File: src/rtl/rr_grant_arbiter_pkg.sv
// Shared types and defaults for the round-robin grant arbiter.
// Holds the FSM state encoding, default sizing and the index-width helper.
package rr_arb_pkg;

    typedef enum logic {IDLE, GRANT} arb_state_t;

    localparam int RR_N_DEFAULT       = 64;
    localparam int RR_TIMEOUT_DEFAULT = 256;

    function automatic int idx_w(input int n);
        return $clog2(n);
    endfunction

endpackage

File: src/rtl/rr_grant_arbiter_if.sv
// Request/grant bundle between requesters (master) and the arbiter (slave).
interface rr_grant_arbiter_if
    import rr_arb_pkg::*;
#(
    parameter int N = RR_N_DEFAULT
);

    logic [N-1:0] req;
    logic         release_i;
    logic [N-1:0] grant;
    logic         grant_valid;
    logic         timeout_o;

    modport master (
        output req,
        output release_i,
        input  grant,
        input  grant_valid,
        input  timeout_o
    );

    modport slave (
        input  req,
        input  release_i,
        output grant,
        output grant_valid,
        output timeout_o
    );

endinterface

File: src/rtl/rr_grant_arbiter_pick.sv
// Combinational round-robin pick: lowest request strictly above ptr, else lowest overall.
// The pick vector is built from a single index, so it can never be multi-hot.
module rr_pick
    import rr_arb_pkg::*;
#(
    parameter int N = RR_N_DEFAULT
) (
    input  logic [N-1:0]          req,
    input  logic [idx_w(N)-1:0]   ptr,
    output logic [N-1:0]          pick,
    output logic [idx_w(N)-1:0]   pick_idx
);

    localparam int IW = idx_w(N);

    logic [N-1:0]  masked;
    logic          hit_m;
    logic [IW-1:0] idx_m;
    logic [IW-1:0] idx_u;

    // Two priority encoders: the masked one wins whenever anything sits above ptr.
    always_comb begin
        masked = '0;
        hit_m  = 1'b0;
        idx_m  = '0;
        idx_u  = '0;
        for (int i = 0; i < N; i++) begin
            masked[i] = req[i] && (i > int'(ptr));
        end
        for (int i = N - 1; i >= 0; i--) begin
            if (masked[i]) begin
                idx_m = IW'(i);
                hit_m = 1'b1;
            end
            if (req[i]) begin
                idx_u = IW'(i);
            end
        end
    end

    always_comb begin
        pick_idx = hit_m ? idx_m : idx_u;
        pick     = '0;
        if (|req) begin
            pick[pick_idx] = 1'b1;
        end
    end

endmodule

File: src/rtl/rr_grant_arbiter.sv
// Round-robin arbiter with a registered one-hot grant and a 1-cycle bubble between owners.
// Optional forced revoke after TIMEOUT held cycles when RRARB_TIMEOUT_EN is defined.
module rr_grant_arbiter
    import rr_arb_pkg::*;
#(
    parameter int N       = RR_N_DEFAULT,
    parameter int TIMEOUT = RR_TIMEOUT_DEFAULT
) (
    input  logic               wb_clk_i,
    input  logic               wb_rst_i,
    rr_grant_arbiter_if.slave  bus
);

    localparam int IW = idx_w(N);

    arb_state_t    state_q, state_d;
    logic [IW-1:0] ptr_q, ptr_d;
    logic [IW-1:0] owner_q, owner_d;
    logic [IW-1:0] pick_idx;
    logic [N-1:0]  grant_q, grant_d;
    logic [N-1:0]  pick;
    logic          grant_valid_q;
    logic          timeout_q, timeout_d;
    logic          owner_exit;
    logic          tmo_hit;
    logic          grant_exit;

    rr_pick #(.N(N)) u_pick (
        .req      (bus.req),
        .ptr      (ptr_q),
        .pick     (pick),
        .pick_idx (pick_idx)
    );

`ifdef RRARB_TIMEOUT_EN
    localparam int CW = $clog2(TIMEOUT) + 1;

    logic [CW-1:0] hold_cnt_q;

    // Counts cycles spent in GRANT; held at zero everywhere else so each grant starts fresh.
    always_ff @(posedge wb_clk_i) begin
        if (wb_rst_i || state_q != GRANT) begin
            hold_cnt_q <= '0;
        end else begin
            hold_cnt_q <= hold_cnt_q + CW'(1);
        end
    end

    assign tmo_hit = (state_q == GRANT) && (hold_cnt_q == CW'(TIMEOUT - 1));
`else
    logic [31:0] unused_timeout;

    assign unused_timeout = TIMEOUT;
    assign tmo_hit        = 1'b0;
`endif

    assign owner_exit = bus.release_i || !bus.req[owner_q];
    assign grant_exit = owner_exit || tmo_hit;

    always_ff @(posedge wb_clk_i) begin
        if (wb_rst_i) begin
            state_q       <= IDLE;
            ptr_q         <= IW'(N - 1);
            owner_q       <= '0;
            grant_q       <= '0;
            grant_valid_q <= 1'b0;
            timeout_q     <= 1'b0;
        end else begin
            state_q       <= state_d;
            ptr_q         <= ptr_d;
            owner_q       <= owner_d;
            grant_q       <= grant_d;
            grant_valid_q <= |grant_d;
            timeout_q     <= timeout_d;
        end
    end

    always_comb begin
        state_d = state_q;
        case (state_q)
            IDLE:  if (|bus.req)  state_d = GRANT;
            GRANT: if (grant_exit) state_d = IDLE;
        endcase
    end

    // Grant drops to zero on any exit, which also yields the bubble before the next owner.
    always_comb begin
        grant_d   = grant_q;
        ptr_d     = ptr_q;
        owner_d   = owner_q;
        timeout_d = 1'b0;
        case (state_q)
            IDLE: begin
                grant_d = pick;
                owner_d = pick_idx;
            end
            GRANT: begin
                if (grant_exit) begin
                    grant_d   = '0;
                    ptr_d     = owner_q;
                    timeout_d = tmo_hit && !owner_exit;
                end
            end
        endcase
    end

    assign bus.grant       = grant_q;
    assign bus.grant_valid = grant_valid_q;
    assign bus.timeout_o   = timeout_q;

    grant_onehot: assert property (@(posedge wb_clk_i) $onehot0(grant_q));

endmodule

File: src/flat_wrapper.sv
// flat-port wrapper written by rule: the top's interface ports become plain ports
module rr_grant_arbiter_flat import rr_arb_pkg::*;
#(
    parameter int N       = RR_N_DEFAULT,
    parameter int TIMEOUT = RR_TIMEOUT_DEFAULT
)
  (wb_clk_i, wb_rst_i, bus_req, bus_release_i, bus_grant, bus_grant_valid, bus_timeout_o);
  rr_grant_arbiter_if #(.N(N)) bus_i ();
  input  logic wb_clk_i;
  input  logic wb_rst_i;
  input wire logic [$bits(bus_i.req)-1:0] bus_req;
  input wire logic [$bits(bus_i.release_i)-1:0] bus_release_i;
  output wire logic [$bits(bus_i.grant)-1:0] bus_grant;
  output wire logic [$bits(bus_i.grant_valid)-1:0] bus_grant_valid;
  output wire logic [$bits(bus_i.timeout_o)-1:0] bus_timeout_o;
  assign bus_i.req = bus_req;
  assign bus_i.release_i = bus_release_i;
  assign bus_grant = bus_i.grant;
  assign bus_grant_valid = bus_i.grant_valid;
  assign bus_timeout_o = bus_i.timeout_o;
  rr_grant_arbiter #(.N(N), .TIMEOUT(TIMEOUT)) u_core (.wb_clk_i(wb_clk_i), .wb_rst_i(wb_rst_i), .bus(bus_i));
endmodule
File: config.mk
export PLATFORM = ihp-sg13g2
export DESIGN_NAME = rr_grant_arbiter_flat
export DESIGN_NICKNAME = d
export VERILOG_FILES = /design/src/rtl/rr_grant_arbiter_pkg.sv /design/src/rtl/rr_grant_arbiter_if.sv /design/src/rtl/rr_grant_arbiter_pick.sv /design/src/rtl/rr_grant_arbiter.sv /design/src/flat_wrapper.sv
export SDC_FILE = /design/constraint.sdc
export NUM_CORES = 1
export LEC_CHECK = 0
export ABC_AREA = 1
export BUFFER_PORTS_ARGS = -buffer_cell sg13g2_buf_2
export CAP_MARGIN = 20
export CORE_MARGIN = 20
export CORE_UTILIZATION = 30
export DETAILED_ROUTE_END_ITERATION = 10
export GPL_TIMING_DRIVEN = 0
export PLACE_DENSITY = 0.47
export SLEW_MARGIN = 10
export SYNTH_ARGS = -nofsm -noshare
export SYNTH_HDL_FRONTEND = slang
export SYNTH_HIERARCHICAL = 1
export SYNTH_SLANG_ARGS = --single-unit
File: constraint.sdc
create_clock -name wb_clk_i -period 5.1 [get_ports wb_clk_i]
set_input_delay 0.51 -clock wb_clk_i [delete_from_list [all_inputs] [get_ports wb_clk_i]]
set_output_delay 0.51 -clock wb_clk_i [all_outputs]
set_load 0.01 [all_outputs]
==> results of run 1 <==
-- state kept, by name, indices dropped and copies added, names as in the netlist --
| name | flops |
|---|---|
| u_core/ptr_q | 6 |
| u_core/bus.grant | 64 |
| u_core/owner_q | 6 |
| u_core/state_q | 1 |
| u_core/bus.grant_valid | 1 |
-- layout by cell type (no fill, tap or decap) --
master and count:
dfrbpq_1 78, nand2_1 300, inv_16 1, a21o_1 11, nand2b_1 29, a21oi_2 2, nor2b_2 34, nor2_1 68
nor2_2 39, buf_1 70, tiehi 78, buf_2 139, nor4_1 32, buf_16 23, nand2b_2 2, nand4_1 25
inv_1 143, buf_4 11, and2_1 2, or2_1 2, inv_4 1, or4_1 1, nor2b_1 40, nand3b_1 3
nand2_2 144, a21oi_1 117, a221oi_1 1, inv_2 5, nand3_1 102, buf_8 11, o21ai_1 52, nor3_1 10
tielo 1
-- logic make-up after synthesis --
logic type / synth area share [%]
other: 0.0987
and+or+nand+nor: 50.8
AOI/OAI and AO/OA: 11.7
buffers and inverters: 11.4
DFF: 26.0
-- repair_timing --
item	4_1_cts	5_1_grt
gates resized for setup	0	1
endpoints found under the setup margin	0	1
setup buffers	0	10
-- cell type report --
cell class | instances | area [sq um] | area share [%]
Multi-Input combinational cell | 1016 | 9190 | 52.0
Sequential cell | 78 | 3820 | 21.6
Timing Repair Buffer | 186 | 1680 | 9.49
Inverter | 148 | 849 | 4.80
Buffer | 51 | 804 | 4.55
Clock buffer | 17 | 749 | 4.24
Tie cell | 79 | 573 | 3.24
Clock inverter | 2 | 10.9 | 0.0616
-- power by group --
| group | total, W | switching (W) | internal (W) |
|---|---|---|---|
| clock | 0.000682 | 0.000210 | 0.000470 |
| sequential | 0.000997 | 0.0000482 | 0.000949 |
| combinational | 0.00268 | 0.00154 | 0.00114 |
| total | 0.00436 | 0.00180 | 0.00256 |
-- per-stage QoR --
stage / utilization [%] / instance area [sq um]
2_1_floorplan: - / 15300
3_3_place_gp: 34.6 / 16400
3_5_place_dp: 35.3 / 16800
4_1_cts: 36.9 / 17500
5_1_grt: 37.2 / 17700
6_report: 37.2 / 17700
-- final timing paths --
path / end / slack [ns] / cells past startpoint / from
hold / removal: u_core/ptr_q[1] / 0.31 / 1 / u_core/ptr_q[1]
setup reg to reg: u_core/bus.grant_valid / 0.43 / 77 / u_core/ptr_q[2]
hold reg to reg: u_core/ptr_q[1] / 0.31 / 1 / u_core/ptr_q[1]
setup / recovery: u_core/bus.grant_valid / 0.43 / 77 / u_core/ptr_q[2]
-- metal layers --
metal	global-route usage [%]	up-vias
Metal5	0	-
Metal2	20.6	4144
Metal3	15.3	157
Metal4	0.0126	3
Metal1	-	4688
==> reports/metrics.cfg, run 1 <==
[sta]
hold_violations=0
whs_ns=0.306
max_freq_mhz=214
tightest_slew_ns=0.560
post-route-min-period_ns=4.67
rsz0062_at_grt=no
setup_viol=0
slew_violations=0
slew_headroom_pct=77.7
fin_setup_tns_ns=0
fin_ws_ns=0.434
finClkSkew_ns=0.00496
post-route-period-util_pct=91.5
drv_fanout=1

[yosys]
ys_dominant_reg_cell=dfrbpq_1
synthDistinctLibCells=33
syn_inst=1299
synth_seq_cells=78
synth_top_area_share_pct=26.0
synth_common_cells=nand2_1 (300), nand2_2 (144), inv_1 (141)
avgSynthCellArea_sq_um=11.3
ys_seq_area_share_pct=26.0
synthTopCellsByArea=dfrbpq_1 (26%), nand2_1 (15%), nand2_2 (11%), a21oi_1 (7.2%), nand3_1 (6.3%)
ys.warnings.count=5
synth_area_sq_um=14700
yosysTopAreaCell=dfrbpq_1
synth_most_common_cell=nand2_1

[routing]
routed_wl_mm=46.0
highest_layer=Metal5
drc=0
antenna_left=0
wire_per_inst_um=29.2
wl_metal2_mm=23.2
drt_iter0_drc=414
wl_metal3_mm=21.8
first_pass_iters=5
routed-wl-metal4_mm=1.01
dr_total_vias=8992
vias_per_cell=5.70

[final_layout]
syn2layout_area_growth_pct=20.2
drive_gt1_share_pct=26.1
final_cells=1577
fillers=3291
final_nets=1644
insertedDiodeCount=0

[run_status]
outcome=finished with violations
violations=fanout limit

[placement]
dpl.cell_count=1552
portBuffers=130
dp.final_hpwl_mm=38.6
pre_cts_slack_ns=0.260
gp_congestion=0.516

[min_path]
min_path_type=flip-flop to flip-flop

[floorplanning]
tap_cells=0
die_area_sq_um=68300
rows=57
core_sq_um=47600
initial_core_util_pct=30.9
die_y_um=261
die_x_um=261
ios=133

[clock_tree]
hold_buffers=0
cts_root_buf=buf_8
h-tree-depth=4
cts_made_buffers=17
clockBufferDepth=2
clkSlewWorstSetupHoldPaths_ns=0.03
cts_tree=built
worstSkewPairLatency_ns=0.30
cts_num_sinks=78

[grt]
grt_pass1_vias=9170
grt-ovfl-total=0
grt_max_degree=17
track_usage_pct=8.87
antenna_found_initial=0
grt_pass1_wl_mm=67.9

[worst_setup_path]
start_kind=flip-flop
max_stage_delay_ns=0.20
path_delay_family=simple AND/OR/NAND/NOR gates
critical_path_peak_fanout=8
path_buf_inv=3
timing_worst_setup_path_type=flip-flop to flip-flop
arrival_ns=4.83
critPathCaptureType=flip-flop
required_ns=5.27
cp_slowest_cell=nor2_1
crit_path_frequent_cell=nand2_2

[run]
cap_viol_max_count=0

[power_and_ir_drop]
powerDensity_nw_per_um2=247
finalPower_w=0.00436
p_leak_nw=1930
vdd_drop_max_uv=7290

Power figures use the tool's default switching activity.
==> inputs of run 2 (changes only) <==
ABC_AREA = not set   (was 1)
PLACE_DENSITY = 0.46   (was 0.47)
==> reports/metrics.cfg, run 2 <==
[floorplanning]
core_sq_um=49300  ; +3.5%
die_area_sq_um=70200  ; +2.8%
tap_cells=0  ; unchanged
initial_core_util_pct=30.9  ; -0.061 points
rows=58  ; +1.8%
die_x_um=265  ; +1.4%
ios=133  ; unchanged
die_y_um=265  ; +1.4%

[worst_setup_path]
rrSetupSlack_ns=0.97  ; +0.54 ns
start_kind=flip-flop
arrival_ns=4.29  ; -0.54 ns
r2r_cells=26  ; -66%
reg2reg_to=u_core/bus.grant_valid
critical_path_peak_fanout=8  ; unchanged
r2r_start=u_core/ptr_q[5]
required_ns=5.26  ; about the same
critPathCaptureType=flip-flop
timing_worst_setup_path_type=flip-flop to flip-flop

[routing]
vias_per_cell=6.88  ; +21%
drt_iter0_drc=627  ; +51%
wire_per_inst_um=38.4  ; +31%
routed-wl-metal4_mm=2.75  ; +170%
dr_total_vias=10200  ; +14%
wl_metal2_mm=26.2  ; +13%
first_pass_iters=5  ; unchanged
wl_metal3_mm=28.0  ; +28%
routed_wl_mm=57.1  ; +24%
highest_layer=Metal5
antenna_left=0  ; unchanged
drc=0  ; unchanged

[final_layout]
final_nets=1556  ; -5.4%
drive_gt1_share_pct=15.0  ; -11 points
final_cell_mix=buf_2 (151), buf_1 (134), a21oi_1 (132)
syn2layout_area_growth_pct=20.1
insertedDiodeCount=0  ; unchanged
largest_reg_flops=64  ; unchanged
fillers=3356  ; +2.0%
mostFrequentLayoutCell=buf_2

[clock_tree]
clkSlewWorstSetupHoldPaths_ns=0.03  ; about the same
cts_resized=0  ; unchanged
cts_num_sinks=78  ; unchanged
cts_root_buf=buf_8
hold_buffers=0  ; unchanged
worstSkewPairLatency_ns=0.32  ; +0.02 ns
cts_setup_buffers=0  ; unchanged
clockBufferDepth=2  ; unchanged
cts_made_buffers=17  ; unchanged
h-tree-depth=4  ; unchanged
cts_tree=built

[yosys]
ys.warnings.count=5  ; unchanged
syn_inst=1187  ; -8.6%
yosysTopAreaCell=dfrbpq_1
synthTopCellsByArea=dfrbpq_1 (25%), nor4_1 (8.5%), a21oi_1 (7.9%), nand2_1 (6.0%), nand3b_1 (5.7%)
synth_top_area_share_pct=25.2  ; -0.83 points
synth_area_sq_um=15200  ; +3.3%
synth_most_common_cell=a21oi_1
synth_seq_cells=78  ; unchanged
synth_common_cells=a21oi_1 (132), nand2_1 (125), nor4_1 (119)
ys_seq_area_share_pct=25.2  ; -0.83 points
avgSynthCellArea_sq_um=12.8  ; +13%
ys_dominant_reg_cell=dfrbpq_1
synthDistinctLibCells=38  ; +15%

[sta]
drv_fanout=1  ; unchanged
finClkSkew_ns=0.0257  ; +0.0208 ns
post-route-min-period_ns=4.13  ; -0.537 ns
slew_headroom_pct=76.9  ; -0.81 points
max_freq_mhz=242  ; +13%
whs_ns=0.314  ; +0.00866 ns
fin_setup_tns_ns=0  ; unchanged
rsz0062_at_grt=no
hold_violations=0  ; unchanged
setup_viol=0  ; unchanged
slew_violations=0  ; unchanged
post-route-period-util_pct=81.0  ; -11 points
tightest_slew_ns=0.580  ; +0.0202 ns
fin_ws_ns=0.971  ; +0.537 ns

[run]
cap_viol_max_count=0  ; unchanged

[placement]
pre_cts_slack_ns=1.08  ; +0.817 ns
dp.final_hpwl_mm=47.7  ; +23%
gp_congestion=0.513  ; -0.60%
portBuffers=130  ; unchanged

[grt]
grt_pass1_vias=10500  ; +14%
antenna_found_initial=0  ; unchanged
grt_max_degree=17  ; unchanged
grt_pass1_wl_mm=81.8  ; +21%
grt-ovfl-total=0  ; unchanged
track_usage_pct=10.6  ; +1.7 points

[run_status]
violations=fanout limit
outcome=finished with violations

[power_and_ir_drop]
p_leak_nw=2000  ; +3.3%
finalPower_w=0.00443  ; +1.6%
powerDensity_nw_per_um2=243  ; -1.5%
vdd_drop_max_uv=8120  ; +11%

[min_path]
min_to=u_core/bus.grant[17]
hold_start=u_core/bus.grant[17]
min_path_type=flip-flop to flip-flop
holdPathStages=2  ; +1

## run 2: cell count changes in the layout (fill, tap and decap cells not counted), sizes merged, moves of 22 or more
cell    previous run  this run
nor2b             74        24
nand2            444       130
buf              254       333
nand3b             3        68
nand3            102        31
mux2               0        25
a22oi              0        22
nor4              32       123
inv              150        43
nor2             107        79
o21ai             52        85
or2                2        28
nor3              10        39
## run 2: through the flow
step	area [sq um]	utilization (%)	std cells
final	18200	37.0	1489
after CTS	18200	37.0	1489
after floorplan	15800	-	1264
after global placement	16900	34.4	1394
after global routing	18200	37.0	1489
after detailed placement	17500	35.5	1470
## run 2: final cells by class
cell class | instances | area [sq um] | area share, %
clock buffer | 17 | 749 | 4.11
buffer | 110 | 1320 | 7.24
inverter | 41 | 234 | 1.28
tie | 79 | 573 | 3.14
timing repair buffer | 206 | 1730 | 9.49
clock inverter | 2 | 10.9 | 0.0597
multi-input combinational | 956 | 9800 | 53.7
sequential | 78 | 3820 | 20.9
## run 2: cells by family (layout without fill, tap and decap cells)
group / Yosys count / in the layout / share of synthesized area (%)
AO/OA/AOI/OAI: 286 / 286 / 18.7
buffers and inverters: 151 / 376 / 10.2
flip-flops: 78 / 78 / 25.2
multiplexers: 32 / 32 / 4.74
other: 2 / 79 / 0.0955
AND/OR/NAND/NOR: 638 / 638 / 41.1
## run 2: how the worst max path moves through the flow
stage / cells past startpoint / slack (ns) / endpoint / start
global route: 22 / 0.79 / u_core/bus.grant_valid / u_core/ptr_q[3]
detailed placement: 26 / 1.08 / u_core/bus.grant_valid / u_core/ptr_q[5]
finish: 26 / 0.97 / u_core/bus.grant_valid / u_core/ptr_q[5]
global placement: 19 / 1.55 / u_core/bus.grant_valid / bus_req[55]
floorplan: 18 / 2.42 / u_core/bus.grant_valid / bus_req[55]
CTS: 26 / 1.08 / u_core/bus.grant_valid / u_core/ptr_q[5]
## run 2: metal layers
metal	vias up	GRT usage [%]
Metal5	-	0.0544
Metal2	4889	23.6
Metal3	390	18.9
Metal4	15	0.347
Metal1	4947	-
## run 2: worst max-delay path, stage by stage (launching register included)
cell and delay [ns]:
dfrbpq_1 0.20, buf_8 0.09, buf_4 0.10, buf_1 0.21, buf_4 0.17, buf_1 0.19
buf_2 0.15, buf_1 0.21, buf_1 0.16, buf_1 0.22, o21ai_1 0.08, nand2_1 0.05
a21o_1 0.08, nand4_1 0.13, a221oi_1 0.25, o21ai_1 0.14, and3_1 0.11, buf_4 0.09
inv_2 0.06, buf_2 0.10, buf_1 0.20, nor2_1 0.15, nor4_1 0.27, nand4_1 0.18
nor4_1 0.17, or2_1 0.11, a21oi_1 0.11
## run 2: power breakdown
group | switching (W) | total [W] | internal, W
clock | 0.000216 | 0.000689 | 0.000471
combinational | 0.00165 | 0.00276 | 0.00111
sequential | 0.0000392 | 0.000978 | 0.000939
